**config.mk**
```make
export PLATFORM = ihp-sg13g2
export DESIGN_NAME = bpa_op_sequencer
export DESIGN_NICKNAME = d
export VERILOG_FILES = /design/src/rtl/bpa_op_sequencer.sv
export SDC_FILE = /design/constraint.sdc
export NUM_CORES = 1
export LEC_CHECK = 0
export ABC_AREA = 1
export BUFFER_PORTS_ARGS = -buffer_cell sg13g2_buf_2
export CAP_MARGIN = 20
export CORE_MARGIN = 22
export CORE_UTILIZATION = 46
export DETAILED_ROUTE_END_ITERATION = 12
export GPL_TIMING_DRIVEN = 0
export PLACE_DENSITY = 0.88
export SLEW_MARGIN = 20
export SYNTH_ARGS = -nofsm -noshare
export SYNTH_HDL_FRONTEND = slang
export SYNTH_SLANG_ARGS = --single-unit
```
**constraint.sdc**
```tcl
create_clock -name clk -period 0.8 [get_ports clk]
set_input_delay 0.16 -clock clk [delete_from_list [all_inputs] [get_ports clk]]
set_output_delay 0.16 -clock clk [all_outputs]
set_load 0.02 [all_outputs]
```
**src/rtl/bpa_op_sequencer.sv**
```systemverilog
`default_nettype none
// ============================================================================
// Module   : bpa_op_sequencer
// Purpose  : Clocked operand sequencer and result capture stage for an
//            external WIDTH-bit ripple-carry adder. Operands are latched on an
//            accepted start and presented to the adder from registers. The
//            block waits SETTLE_CYC cycles for the ripple chain to resolve,
//            then captures sum/carry. In accumulate mode the previous sum is
//            fed back as operand A.
// Macro    : BPA_ACC_SAT_EN - when defined, an accumulate-mode carry-out
//            saturates result/acc to all ones instead of wrapping.
// Ports    : clk, rst_n (async, active low)
//            start, acc_mode, clr              - control
//            a_in, b_in, c_in_in               - operand sources
//            add_sum, add_cout                 - returned from adder
//            add_a, add_b, add_cin             - registered operands to adder
//            result, carry, ovf, busy, done    - status / results
// Revision : 1.0 - initial release
// ============================================================================
module bpa_op_sequencer #(
    parameter int WIDTH      = 4,
    parameter int SETTLE_CYC = 2    // legal range 1..15
) (
    input  logic             clk,
    input  logic             rst_n,
    input  logic             start,
    input  logic             acc_mode,
    input  logic             clr,
    input  logic [WIDTH-1:0] a_in,
    input  logic [WIDTH-1:0] b_in,
    input  logic             c_in_in,
    input  logic [WIDTH-1:0] add_sum,
    input  logic             add_cout,
    output logic [WIDTH-1:0] add_a,
    output logic [WIDTH-1:0] add_b,
    output logic             add_cin,
    output logic [WIDTH-1:0] result,
    output logic             carry,
    output logic             ovf,
    output logic             busy,
    output logic             done
);

    localparam logic [1:0] c_IDLE    = 2'd0;
    localparam logic [1:0] c_SETTLE  = 2'd1;
    localparam logic [1:0] c_CAPTURE = 2'd2;

    // Counter reloads with SETTLE_CYC-1 so that CAPTURE is entered exactly
    // SETTLE_CYC edges after start is accepted.
    localparam logic [3:0] c_SETTLE_LOAD = 4'(SETTLE_CYC - 1);

    logic [1:0]       r_state;
    logic [3:0]       r_cnt;
    logic [WIDTH-1:0] r_acc;
    logic             r_mode_acc;   // mode latched at acceptance
    logic [WIDTH-1:0] r_add_a;
    logic [WIDTH-1:0] r_add_b;
    logic             r_add_cin;
    logic [WIDTH-1:0] r_result;
    logic             r_carry;
    logic             r_ovf;
    logic             r_busy;
    logic             r_done;

    logic [WIDTH-1:0] w_cap_val;    // value written to result and acc
    logic             w_acc_ovf;    // carry-out of an accumulate operation

    assign w_acc_ovf = r_mode_acc & add_cout;

    always_comb begin
        w_cap_val = add_sum;
`ifdef BPA_ACC_SAT_EN
        if (w_acc_ovf) begin
            w_cap_val = '1;
        end
`else
`endif
    end

    always_ff @(posedge clk or negedge rst_n) begin
        if (!rst_n) begin
            r_state    <= c_IDLE;
            r_cnt      <= 4'd0;
            r_acc      <= '0;
            r_mode_acc <= 1'b0;
            r_add_a    <= '0;
            r_add_b    <= '0;
            r_add_cin  <= 1'b0;
            r_result   <= '0;
            r_carry    <= 1'b0;
            r_ovf      <= 1'b0;
            r_busy     <= 1'b0;
            r_done     <= 1'b0;
        end else begin
            r_done <= 1'b0;
            if (clr) begin
                // Abort any operation; adder operands are left untouched.
                r_state  <= c_IDLE;
                r_cnt    <= 4'd0;
                r_acc    <= '0;
                r_result <= '0;
                r_carry  <= 1'b0;
                r_ovf    <= 1'b0;
                r_busy   <= 1'b0;
            end else begin
                case (r_state)
                    c_IDLE: begin
                        if (start) begin
                            if (acc_mode) begin
                                r_add_a   <= r_acc;
                                r_add_cin <= 1'b0;
                            end else begin
                                r_add_a   <= a_in;
                                r_add_cin <= c_in_in;
                            end
                            r_add_b    <= b_in;
                            r_mode_acc <= acc_mode;
                            r_cnt      <= c_SETTLE_LOAD;
                            r_busy     <= 1'b1;
                            r_state    <= c_SETTLE;
                        end
                    end
                    c_SETTLE: begin
                        if (r_cnt == 4'd0) begin
                            r_state <= c_CAPTURE;
                        end else begin
                            r_cnt <= r_cnt - 4'd1;
                        end
                    end
                    c_CAPTURE: begin
                        r_result <= w_cap_val;
                        r_acc    <= w_cap_val;
                        r_carry  <= add_cout;
                        if (w_acc_ovf) begin
                            r_ovf <= 1'b1;
                        end
                        r_done  <= 1'b1;
                        r_busy  <= 1'b0;
                        r_state <= c_IDLE;
                    end
                    default: begin
                        r_state <= c_IDLE;
                        r_busy  <= 1'b0;
                    end
                endcase
            end
        end
    end

    assign add_a   = r_add_a;
    assign add_b   = r_add_b;
    assign add_cin = r_add_cin;
    assign result  = r_result;
    assign carry   = r_carry;
    assign ovf     = r_ovf;
    assign busy    = r_busy;
    assign done    = r_done;

endmodule
`default_nettype wire

```
# Word level (Yosys, flattened, before mapping)
# Index checks and enable logic that the tools add are counted.
# Widths: inputs -> output; s select.
dict set report classes {
  addsub 1
  eq_ne 6
  mux 22
  n_bitwise 2
  reduce_logical 10
}
# operator count
set op_table {}
lappend op_table {{$mux 4} 6}
lappend op_table {{$mux 1} 10}
lappend op_table {{$ne 3x3->1 const B} 3}
lappend op_table {{$pmux 4 s2} 1}
lappend op_table {{$mux 2} 3}
lappend op_table {{$reduce_and 2->1} 3}
lappend op_table {{$reduce_and 3->1} 2}
lappend op_table {{$logic_not 4->1} 1}
lappend op_table {{$pmux 2 s2} 1}
lappend op_table {{$reduce_bool 2->1} 2}
lappend op_table {{$sub 4x1->4 const B} 1}
lappend op_table {{$reduce_bool 3->1} 1}
lappend op_table {{$eq 2x1->1 const B} 1}
lappend op_table {{$eq 2x2->1 const B} 1}
lappend op_table {{$logic_not 2->1} 1}
lappend op_table {{$ne 2x2->1 const B} 1}
lappend op_table {{$pmux 1 s2} 1}
lappend op_table {{$and 1x1->1} 1}
lappend op_table {{$not 1->1} 1}
dict set report totals {
  regBits 24
  input_bits 19
  out_inout_bits 17
}

# Logic depth before layout (Yosys ltp)
# Gate-level depths: netlist of run 1.
dict set report logic_depth {
  depth_word 4
  ltp_mapped 8
  mapped_depth_nobuf 8
}

# Least setup slack after synthesis of run 1
# Ideal clock, no wire load.
dict set report synth_path {
  path_type {reg-to-reg}
  from {register r_state[1]}
  to {register r_add_cin, in the netlist add_cin}
  setup_time_ns 0.127
  t_arrival_ns 0.606
  path_slack_ns 0.067
  stages_incl_launch_ff 7
  period_less_slack_ns 0.733
  cell_sequence {dfrbpq_1 nor2_2 nand3_1 buf_4 inv_4 nand3_1 o21ai_1}
}
dict set report synth_via {
  elab_chain_cells 2
}
# item line_no
set synth_lines {}
lappend synth_lines {{start, declared} 52} ;# logic [1:0] r_state;
lappend synth_lines {{start signal, assigned} 82} ;# r_state <= c_IDLE;
lappend synth_lines {{start signal, assigned} 98} ;# r_state <= c_IDLE;
lappend synth_lines {{start signal, assigned} 120} ;# r_state <= c_SETTLE;
lappend synth_lines {{$logic_not 2->1} 106} ;# case (r_state)
lappend synth_lines {{$reduce_and 3->1 (no source line)} --}
lappend synth_lines {{end signal, assigned} 114} ;# r_add_cin <= c_in_in;
lappend synth_lines {{end, declared} 58} ;# logic r_add_cin;
# No other way between the ends.
# A chain may end at the register's enable or synchronous reset.

# Final worst setup path of run 1
dict set report layout_path {
  from {register r_state[1]}
  to {register r_cnt[1]}
}
dict set report layout_via {
  elab_chain_cells 3
}
# item line_no
set layout_lines {}
lappend layout_lines {{$eq 2x1->1 or $logic_not 2->1 (tied branches)} 106}
lappend layout_lines {{$ne 3x3->1 (no source line) (tied with other cells)} --}
lappend layout_lines {{$reduce_and 3->1 (no source line) or $mux 4 (tied branches)} --}
lappend layout_lines {{end signal, assigned} 118} ;# r_cnt <= c_SETTLE_LOAD;
lappend layout_lines {{end signal, assigned} 127} ;# r_cnt <= r_cnt - 4'd1;
lappend layout_lines {{end, declared} 53} ;# logic [3:0] r_cnt;
# Parallel ways exist; a longest one is shown, timed or not.

==> results of run 1 <==
==> cell usage in the layout, fill, tap and decap left out <==
cell type        instances
sg13g2_dfrbpq_1         22
sg13g2_nor2b_1           1
sg13g2_dfrbpq_2          2
sg13g2_buf_1            16
sg13g2_nand2_2           8
sg13g2_xor2_1            1
sg13g2_a21oi_2           4
sg13g2_nor2_2           11
sg13g2_inv_2             2
sg13g2_a21oi_1           2
sg13g2_inv_1            12
sg13g2_buf_8             6
sg13g2_nand2_1          14
sg13g2_a21o_1            4
sg13g2_buf_4             1
sg13g2_nor2_1            7
sg13g2_inv_8             2
sg13g2_mux2_1            4
sg13g2_o21ai_1          13
sg13g2_buf_2            39
sg13g2_inv_4             1
sg13g2_nand3_1           4
sg13g2_buf_16            1
sg13g2_nor2b_2           1
==> what timing repair did <==
| action | CTS | global route |
|---|---|---|
| setup endpoints to repair | 14 | 23 |
| pin swaps | 4 | 7 |
| setup buffers | 9 | 7 |
| resized for setup | 14 | 23 |
| gates cloned | 0 | 0 |
==> layer usage <==
metal | track usage | up-vias | routed length, um
Metal5 | 0 | - | 0
Metal3 | 0.07257 | 46 | 1768
Metal2 | 0.1517 | 450 | 2781
Metal1 | - | 514 | -
Metal4 | 0.001597 | 0 | 297
==> worst max-delay path: cells and delay by family (launching register included) <==
family                 cells  cell delay [ns]
buffers and inverters      3             0.20
flip-flops                 1             0.21
AND/OR/NAND/NOR            6             0.33
==> cell families (layout without fill, tap and decap cells) <==
kind of cell    after synthesis  in the layout
flops                        24             24
xor+xnor                      1              1
simple gates                 46             46
mux                           4              4
buf+inv                      19             80
compound gates               23             23
==> state kept, by name (all words and copies together) (netlist names) <==
name        cells
ovf             1
done            1
add_cin         1
busy            1
r_state         2
r_mode_acc      1
carry           1
r_cnt           4
add_a           4
add_b           4
result          4
==> cells in the mapped netlist <==
cell type | instances | share of area
sg13g2_a21o_1 | 4 | 0.025
sg13g2_a21oi_1 | 6 | 0.027
sg13g2_buf_1 | 1 | 0.0036
sg13g2_buf_4 | 1 | 0.0073
sg13g2_dfrbpq_1 | 24 | 0.59
sg13g2_inv_1 | 13 | 0.035
sg13g2_inv_2 | 1 | 0.0036
sg13g2_inv_4 | 3 | 0.016
sg13g2_mux2_1 | 4 | 0.036
sg13g2_nand2_1 | 19 | 0.069
sg13g2_nand2_2 | 3 | 0.016
sg13g2_nand3_1 | 4 | 0.018
sg13g2_nor2_1 | 13 | 0.047
sg13g2_nor2_2 | 5 | 0.027
sg13g2_nor2b_1 | 1 | 0.0045
sg13g2_nor2b_2 | 1 | 0.0064
sg13g2_o21ai_1 | 13 | 0.059
sg13g2_xor2_1 | 1 | 0.0073
==> stage by stage <==
stage / instances / power (mW) / hold WS [ns] / setup TNS, ns / area, um^2
after floorplan: 117 / 2.113 / 0.2570 / 0 / 1996
after global placement: 151 / 2.283 / 0.2740 / -0.01507 / 2304
after CTS: 172 / 2.710 / 0.1140 / -0.7600 / 2571
final: 178 / 2.783 / 0.1223 / -0.6335 / 2727
after detailed placement: 158 / 2.315 / 0.2825 / -2.620 / 2355
after global routing: 178 / 2.869 / 0.1063 / -1.899 / 2727
==> worst min path at each step <==
stage / slack [ns] / to / depth (start not counted)
6_report: 0.12 / result[0] / 3
5_1_grt: 0.11 / result[0] / 3
4_1_cts: 0.11 / result[0] / 3
3_5_place_dp: 0.28 / busy / 2
3_3_place_gp: 0.27 / r_cnt[3] / 2
2_1_floorplan: 0.26 / add_a[0] / 0
==> cell type report <==
type,instances,area [um^2]
Buffer,2,21.77
Clock buffer,5,45.36
Fill cell,207,1499
Inverter,17,127.0
Multi-Input combinational cell,74,749.3
Sequential cell,24,1179
Timing Repair Buffer,56,604.2
==> power groups by stage <==
stage | Clock [mW] | Combinational (mW) | Sequential (mW)
2_1_floorplan | 0 | 0.168 | 1.95
3_3_place_gp | 0 | 0.403 | 1.88
3_5_place_dp | 0 | 0.429 | 1.89
4_1_cts | 0.365 | 0.488 | 1.86
5_1_grt | 0.397 | 0.598 | 1.87
6_report | 0.357 | 0.559 | 1.87
==> run_results.csv, run 1 <==
group,metric,value,unit
clock_tree,cts.hold.buffers_added,0,
outcome,failed_checks,"setup timing",
sta,rsz0062_at_grt,"yes",
outcome,status,"finished with violations",
critical_path,regToRegStartpoint,"r_state[1]",
floorplan,initial_core_util,0.4723,
power_and_ir_drop,power_density,1020,nW/um^2
critical_path,critical_path_peak_fanout,3,
critical_path,worst_path_most_repeated_cell,"sg13g2_nand2_2",
sta,max_slew_margin,0.8947,
cells_and_area,insertedDiodeCount,0,
clock_tree,clock_sinks,24,
cells_and_area,final_layout_size_suffix_gt1_frac,0.4382,
floorplan,row_count,17,
floorplan,top_level_ports,36,
global_route,initial_antenna_violation_count,0,
detailed_routing,post_drt_via_cell_ratio,5.674,
power_and_ir_drop,vdd.ir_drop.worst,11350,uV
critical_path,critical-path-max-stage-delay,0.21,ns
clock_tree,cts_max_level,2,
floorplan,die_y,109.9,um
detailed_routing,dr.first_iter.drc_count,51,
clock_tree,worstSkewPairLatency,0.20,ns
floorplan,coreArea,4226,um^2
floorplan,nWellTaps,0,
sta,tightest_slew,0.2641,ns
detailed_routing,drt-total-wl,4847,um
global_route,grt_pass1_wl,6868,um
clock_tree,cts.clk_slew.worst_paths,0.07,ns
yosys,post_synthesis_net_count,136,
yosys,syn-cell-area,1996,um^2
detailed_routing,via_count,1010,
yosys,ys_seq_area_frac,0.5891,
power_and_ir_drop,share_comb_of_total_power,0.201,
yosys,dominant_combinational_cell_family_by_area_after_synthesis,"simple AND/OR/NAND/NOR gates",
yosys,ys_ff_latch,24,
critical_path,critical_path_cell_list,"buf_8, inv_8, nand2_2, nor2_2, buf_1, nand2_2, nand2_2, nand2_1, nand2_2",
critical_path,rr_worst_depth,9,
cells_and_area,finish.net_count,199,
cells_and_area,syn_to_final_growth,36.64,%
placed_design,port_buffers,34,
sta,clock.fmax,1145,MHz
sta,final.setup_skew,0.009024,ns
clock_tree,tritoncts,"done",
critical_path,timing.critical_path.to,"r_cnt[1]",
power_and_ir_drop,netSwitchingPower,597.6,uW
global_route,track_usage,0.05374,
critical_path,setup.worst_path.start,"r_state[1]",
critical_path,worst_path_required_time,0.88,ns
sta,setup_viol,18,
sta,pins_over_their_fanout_limit,0,
worst_hold_path,holdCritStartpoint,"add_sum[0]",
yosys,share_of_the_synthesized_area_in_compound_gates_ao_oa_aoi_oai,0.1118,
critical_path,cp_data_arrival_time,0.96,ns
detailed_routing,post_drt_wl_per_cell,27.23,um
clock_tree,ctsRootBufferMaster,"sg13g2_buf_2",
power_and_ir_drop,seq_power_share,0.671,
floorplan,die_width,109.9,um
yosys,synthSimpleGateAreaFrac,0.1891,
critical_path,rrSetupSlack,-0.07,ns
yosys,synthDistinctLibCells,18,
detailed_routing,ant_nets,0,
critical_path,startpoint_type,"flop",
sta,timing.final.hold_violations,0,
clock_tree,cts_max_path_buffers,2,
global_route,grt_start_max_net_pins,9,
detailed_routing,drt-pass1-iter-count,4,
yosys,xor_and_xnor_area_share_after_synthesis,0.007273,
power_and_ir_drop,static-leakage-power,115.2,nW
critical_path,crit-reg2reg-capture,"r_cnt[1]",
global_route,grt-ovfl-total,0,
yosys,synth.yosys.warnings,1,
detailed_routing,drc,0,
cells_and_area,post-route-util,0.6453,
placed_design,gp_routability_congestion,0.5461,
clock_tree,cts_inserted_buffers,5,
yosys,syn-mean-instance-area,17.06,um^2
critical_path,cp_slowest_cell,"sg13g2_dfrbpq_2",
power_and_ir_drop,fraction_of_power_spent_switching_nets,0.2148,
power_and_ir_drop,power.internal,2.185,mW
power_and_ir_drop,p_clk_frac,0.128,
placed_design,detailedPlace.worstSlack,-0.3988,ns
critical_path,timing_worst_setup_path_type,"flop to flop",
sta,min_period,0.8735,ns
floorplan,design.die.area,12070,um^2
sta,fin_crit_sh,1.092,
yosys,post_synth_mux_area_share,0.03636,
worst_hold_path,worst_hold_path_type,"input port to flop",
global_route,first_global_vias,995,
sta,final-max-slew-violation-count,0,
run,cap_viol_max_count,0,
sta,setup_ws,-0.07345,ns
critical_path,critical_path.endpoint_type,"flop",
yosys,syn_inst,117,
placed_design,detailed_place_hpwl,3314,um
(Power assumes the default switching activity.)
==> inputs of run 2 (changes only) <==
--- a/config.mk
+++ b/config.mk
@@ -8,8 +8,11 @@
 export ABC_AREA = 1
 export BUFFER_PORTS_ARGS = -buffer_cell sg13g2_buf_2
 export CAP_MARGIN = 20
+export CELL_PAD_IN_SITES_DETAIL_PLACEMENT = 0
+export CELL_PAD_IN_SITES_GLOBAL_PLACEMENT = 1
+export CORE_ASPECT_RATIO = 1.2
 export CORE_MARGIN = 22
-export CORE_UTILIZATION = 46
+export CORE_UTILIZATION = 36
 export DETAILED_ROUTE_END_ITERATION = 12
 export GPL_TIMING_DRIVEN = 0
 export PLACE_DENSITY = 0.88
==> run 2 against run 1 <==
  * Critical endpoint is now add_a[1]
  * Worst setup slack got worse by 0.055 ns
  * The run still ends with setup timing unresolved
  * Final cell count fell by 0.56%
  * Final area fell by 1.0%
  * Sequential power barely moved
  * Global-route usage fell by 1.0 points
  * Worst hold slack improved by 0.012 ns
==> run_results.csv, run 2 (synthesis gave the netlist of run 1 again) <==
group,metric,value,unit
clock_tree,clock_sinks,24,
detailed_routing,drc,0,
floorplan,coreArea,5372,um^2
clock_tree,cts_inserted_buffers,5,
floorplan,die_width,112.0,um
sta,timing.final.hold_violations,0,
worst_hold_path,min_delay_path_depth,3,
sta,hold-worst-slack,0.1340,ns
critical_path,worst_path_required_time,0.88,ns
global_route,initial_antenna_violation_count,0,
sta,setup_ws,-0.1282,ns
placed_design,dpl.cell_count,158,
floorplan,die_y,125.6,um
global_route,grt_pass1_wl,6386,um
global_route,grt-ovfl-total,0,
run,cap_viol_max_count,0,
cells_and_area,layout_commonest_cell,"sg13g2_buf_2",
detailed_routing,post_drt_via_cell_ratio,5.311,
cells_and_area,insertedDiodeCount,0,
floorplan,nWellTaps,0,
floorplan,design.die.area,14060,um^2
sta,setup_viol,15,
worst_hold_path,holdCritStartpoint,"add_sum[0]",
sta,rsz0062_at_grt,"yes",
worst_hold_path,min_delay_worst_endpoint,"result[0]",
critical_path,critical_path_peak_fanout,3,
cells_and_area,layoutNonFillerInstCount,177,
global_route,grt_start_max_net_pins,9,
detailed_routing,dr.first_iter.drc_count,46,
critical_path,regToRegStartpoint,"r_state[1]",
sta,clock.fmax,1077,MHz
sta,max_slew_margin,0.9062,
placed_design,placed_cell_area,2355,um^2
critical_path,timing_worst_setup_path_type,"flop to flop",
detailed_routing,drt-pass1-iter-count,4,
cells_and_area,finish.net_count,198,
placed_design,detailed_place_hpwl,3334,um
floorplan,top_level_ports,36,
clock_tree,tritoncts,"done",
cells_and_area,syn_to_final_growth,35.27,%
sta,min_period,0.9282,ns
clock_tree,cts.hold.buffers_added,0,
critical_path,rrSetupSlack,-0.13,ns
sta,pins_over_their_fanout_limit,0,
cells_and_area,post-route-cell-area,2700,um^2
power_and_ir_drop,power_density,1062,nW/um^2
global_route,track_usage,0.04372,
critical_path,startpoint_type,"flop",
detailed_routing,post_drt_wl_per_cell,23.76,um
floorplan,row_count,21,
critical_path,rr_worst_depth,9,
floorplan,initial_core_util,0.3715,
critical_path,crit-reg2reg-capture,"add_a[1]",
cells_and_area,layout.cells.most_common_list,"sg13g2_buf_2, sg13g2_dfrbpq_1, sg13g2_nand2_1",
clock_tree,worstSkewPairLatency,0.19,ns
critical_path,critical_path.endpoint_type,"flop",
cells_and_area,post-route-util,0.5025,
sta,tightest_slew,0.2352,ns
clock_tree,ctsRootBufferMaster,"sg13g2_buf_4",
clock_tree,cts.clk_slew.worst_paths,0.04,ns
power_and_ir_drop,static-leakage-power,184.3,nW
sta,final-max-slew-violation-count,0,
outcome,failed_checks,"setup timing",
sta,fin_crit_sh,1.160,
placed_design,port_buffers,34,
cells_and_area,layout.filler_cells,316,
power_and_ir_drop,vdd.ir_drop.worst,8840,uV
clock_tree,cts_max_level,2,
detailed_routing,drt-total-wl,4206,um
cells_and_area,final_layout_size_suffix_gt1_frac,0.3898,
detailed_routing,via_count,940,
clock_tree,cts_max_path_buffers,2,
outcome,status,"finished with violations",
sta,final.setup_skew,0.002133,ns
worst_hold_path,worst_hold_path_type,"input port to flop",
detailed_routing,ant_nets,0,
critical_path,cp_data_arrival_time,1.01,ns
global_route,first_global_vias,981,
placed_design,gp_routability_congestion,0.5238,
## run 2: cell types whose count changed in the layout (fill, tap and decap cells not counted), sizes merged
cell / delta
buf: -1
## run 2: timing repair
action	in CTS	in global routing
pin swaps	4	3
setup buffers	7	7
endpoints found under the setup margin	14	22
resized for setup	13	10
## run 2: critical path, stage by stage, from the launching register on
cell and delay [ns]:
sg13g2_dfrbpq_2 0.19, sg13g2_nor2_2 0.07, sg13g2_nand3_1 0.10, sg13g2_buf_4 0.10, sg13g2_buf_16 0.08, sg13g2_inv_8 0.03
sg13g2_buf_1 0.09, sg13g2_buf_8 0.08, sg13g2_nor2_2 0.03, sg13g2_a21oi_2 0.04
## run 2: layout make-up
type / count / area, um^2 / area share
repair buffers: 55 / 596.9 / 0.2211
plain buffers: 2 / 21.77 / 0.008065
clock buffers: 5 / 72.58 / 0.02688
multi-input cells: 74 / 709.4 / 0.2628
flip-flops and latches: 24 / 1179 / 0.4368
inverters: 17 / 119.8 / 0.04435
## run 2: how the worst max path moves through the flow
stage,from,endpoint,slack [ns],cells after the start
finish,r_state[1],add_a[1],-0.13,9
global route,r_state[1],add_a[1],-0.21,9
CTS,r_state[1],add_cin,-0.09,8
detailed placement,clr,add_cin,-0.39,9
global placement,clr,add_cin,-0.008,7
floorplan,r_state[1],add_cin,0.07,6
## run 2: power breakdown
| part | switching, mW | internal (mW) |
|---|---|---|
| clock | 0.253 | 0.230 |
| combinational | 0.270 | 0.245 |
| sequential | 0.0583 | 1.81 |
## run 2: metrics by stage
step,TNS (ns),power (mW),setup slack (ns)
finish,-1.074,2.867,-0.1282
global route,-2.440,2.980,-0.2061
CTS,-0.8808,2.845,-0.09357
detailed placement,-2.926,2.315,-0.3887
global placement,-0.01569,2.291,-0.008266
floorplan,0,2.113,0.06737
## run 2: layer usage
| metal | global-route usage | wire length [um] |
|---|---|---|
| Metal4 | 0.001369 | 74 |
| Metal5 | 0 | 0 |
| Metal2 | 0.1133 | 2320 |
| Metal3 | 0.06624 | 1811 |
==> inputs of run 3 (changes only) <==
--- a/config.mk
+++ b/config.mk
@@ -16,6 +16,7 @@
 export DETAILED_ROUTE_END_ITERATION = 12
 export GPL_TIMING_DRIVEN = 0
 export PLACE_DENSITY = 0.88
+export RECOVER_POWER = 100
 export SLEW_MARGIN = 20
 export SYNTH_ARGS = -nofsm -noshare
 export SYNTH_HDL_FRONTEND = slang
==> run 3 against run 2 <==
  * Highest routed layer unchanged
  * The flow still finishes with violations (setup timing)
  * Fmax is 0.48% lower
  * Final area is 1.2% lower
  * Via count stayed put
  * Sequential power hardly changed
  * Sequential share of layout area is 0.53 points higher
  * Global-route usage stayed put
  * First-iteration DRC count is 13% higher
==> run_results.csv, run 3 (synthesis gave the netlist of run 1 again) <==
group,metric,value,unit
critical_path,critical_path.endpoint_type,"flop",
sta,rsz0062_at_grt,"yes",
clock_tree,clock_sinks,24,
detailed_routing,metal3RoutedLength,1802,um
detailed_routing,route.metal4.wl,52,um
clock_tree,cts.clk_slew.worst_paths,0.04,ns
critical_path,critical_path_peak_fanout,3,
clock_tree,cts_inserted_buffers,5,
detailed_routing,wirelength_metal2,2331,um
worst_hold_path,min_delay_path_depth,3,
sta,final.setup_skew,0.002105,ns
cells_and_area,layout_commonest_cell,"sg13g2_buf_1",
cells_and_area,layout.filler_cells,320,
sta,min_period,0.9327,ns
floorplan,nWellTaps,0,
clock_tree,cts_max_level,2,
sta,setup_ws,-0.1327,ns
power_and_ir_drop,total_power,2.842,mW
power_and_ir_drop,netSwitchingPower,578.8,uW
power_and_ir_drop,share_comb_of_total_power,0.173,
placed_design,port_buffers,34,
placed_design,detailed_place_hpwl,3334,um
critical_path,cp_data_arrival_time,1.01,ns
floorplan,initial_core_util,0.3715,
detailed_routing,dr.first_iter.drc_count,52,
power_and_ir_drop,seq_power_share,0.657,
critical_path,startpoint_type,"flop",
detailed_routing,ant_nets,0,
cells_and_area,syn_to_final_growth,33.64,%
floorplan,die_width,112.0,um
floorplan,top_level_ports,36,
cells_and_area,insertedDiodeCount,0,
power_and_ir_drop,power_density,1066,nW/um^2
power_and_ir_drop,static-leakage-power,185.0,nW
floorplan,design.die.area,14060,um^2
floorplan,die_y,125.6,um
cells_and_area,post-route-util,0.4965,
global_route,grt-ovfl-total,0,
outcome,status,"finished with violations",
sta,tightest_slew,0.2321,ns
critical_path,rr_worst_depth,9,
sta,max_slew_margin,0.9074,
cells_and_area,finish.net_count,198,
power_and_ir_drop,power.internal,2.263,mW
cells_and_area,layoutNonFillerInstCount,177,
clock_tree,cts_max_path_buffers,2,
detailed_routing,drc,0,
global_route,grt_pass1_wl,6386,um
global_route,grt_start_max_net_pins,9,
worst_hold_path,worst_hold_path_type,"input port to flop",
detailed_routing,post_drt_wl_per_cell,23.66,um
power_and_ir_drop,p_clk_frac,0.171,
placed_design,gp_routability_congestion,0.5238,
detailed_routing,drt-pass1-iter-count,4,
global_route,initial_antenna_violation_count,0,
clock_tree,cts.hold.buffers_added,0,
sta,fin_crit_sh,1.166,
clock_tree,tritoncts,"done",
detailed_routing,post_drt_via_cell_ratio,5.311,
outcome,failed_checks,"setup timing",
detailed_routing,via_count,940,
power_and_ir_drop,vdd.ir_drop.worst,8737,uV
sta,timing.final.hold_violations,0,
clock_tree,ctsRootBufferMaster,"sg13g2_buf_4",
sta,final-max-slew-violation-count,0,
global_route,track_usage,0.04372,
sta,setup_viol,16,
floorplan,row_count,21,
cells_and_area,layout.cells.most_common_list,"sg13g2_buf_1, sg13g2_dfrbpq_1, sg13g2_buf_2",
run,cap_viol_max_count,0,
floorplan,coreArea,5372,um^2
power_and_ir_drop,fraction_of_power_spent_switching_nets,0.2036,
sta,pins_over_their_fanout_limit,0,
placed_design,dpl.cell_count,158,
cells_and_area,final_layout_size_suffix_gt1_frac,0.2938,
critical_path,timing_worst_setup_path_type,"flop to flop",
sta,clock.fmax,1072,MHz
global_route,first_global_vias,981,
clock_tree,worstSkewPairLatency,0.20,ns
critical_path,worst_path_required_time,0.88,ns
detailed_routing,drt-total-wl,4187,um
-- run 3: final cells by class --
| cell class | count | area [um^2] | area share |
|---|---|---|---|
| inverter | 17 | 119.8 | 0.04490 |
| multi-input combinational | 74 | 705.8 | 0.2646 |
| buffer | 2 | 21.77 | 0.008163 |
| timing repair buffer | 55 | 567.9 | 0.2129 |
| clock buffer | 5 | 72.58 | 0.02721 |
| sequential | 24 | 1179 | 0.4422 |
-- run 3: per-layer routing --
metal / vias up / share of wire / track usage
Metal1: 514 / - / -
Metal2: 416 / 0.56 / 0.1133
Metal3: 10 / 0.43 / 0.06624
Metal4: 0 / 0.012 / 0.001369
Metal5: - / 0 / 0
-- run 3: what timing repair did --
action | in CTS | in global routing
setup buffers | 7 | 7
endpoints found under the setup margin | 14 | 22
gates resized for setup | 13 | 10
pin swaps | 4 | 3
-- run 3: worst paths after layout --
| path | startpoint | slack (ns) | end |
|---|---|---|---|
| worst max-delay path | r_state[1] | -0.13 | add_a[1] |
| worst min-delay path | add_sum[0] | 0.13 | result[0] |
| worst max register to register | r_state[1] | -0.13 | add_a[1] |
| worst min register to register | r_cnt[3] | 0.29 | r_cnt[3] |
| max in group asynchronous | rst_n | 0.20 | carry |
| min in group asynchronous | rst_n | 0.30 | result[0] |
-- run 3: per-stage QoR --
step | worst slack (ns) | hold slack (ns) | TNS (ns) | area [um^2]
final | -0.1327 | 0.1336 | -1.067 | 2667
after CTS | -0.09357 | 0.1294 | -0.8808 | 2582
after detailed placement | -0.3887 | 0.2822 | -2.926 | 2355
after global placement | -0.008266 | 0.2753 | -0.01569 | 2304
after floorplan | 0.06737 | 0.2570 | 0 | 1996
after global routing | -0.2061 | 0.1237 | -2.633 | 2667
-- run 3: critical path: stages, from the launching register on --
cell,delay [ns]
sg13g2_dfrbpq_2,0.19
sg13g2_nor2_2,0.07
sg13g2_nand3_1,0.10
sg13g2_buf_4,0.10
sg13g2_buf_16,0.08
sg13g2_inv_8,0.03
sg13g2_buf_1,0.09
sg13g2_buf_8,0.09
sg13g2_nor2_2,0.03
sg13g2_a21oi_2,0.04
-- run 3: power groups by stage --
stage	clock [mW]	combinational (mW)	sequential [mW]
global route	0.543	0.536	1.88
floorplan	0	0.168	1.95
finish	0.485	0.491	1.87
CTS	0.496	0.482	1.87
detailed placement	0	0.429	1.89
global placement	0	0.409	1.88
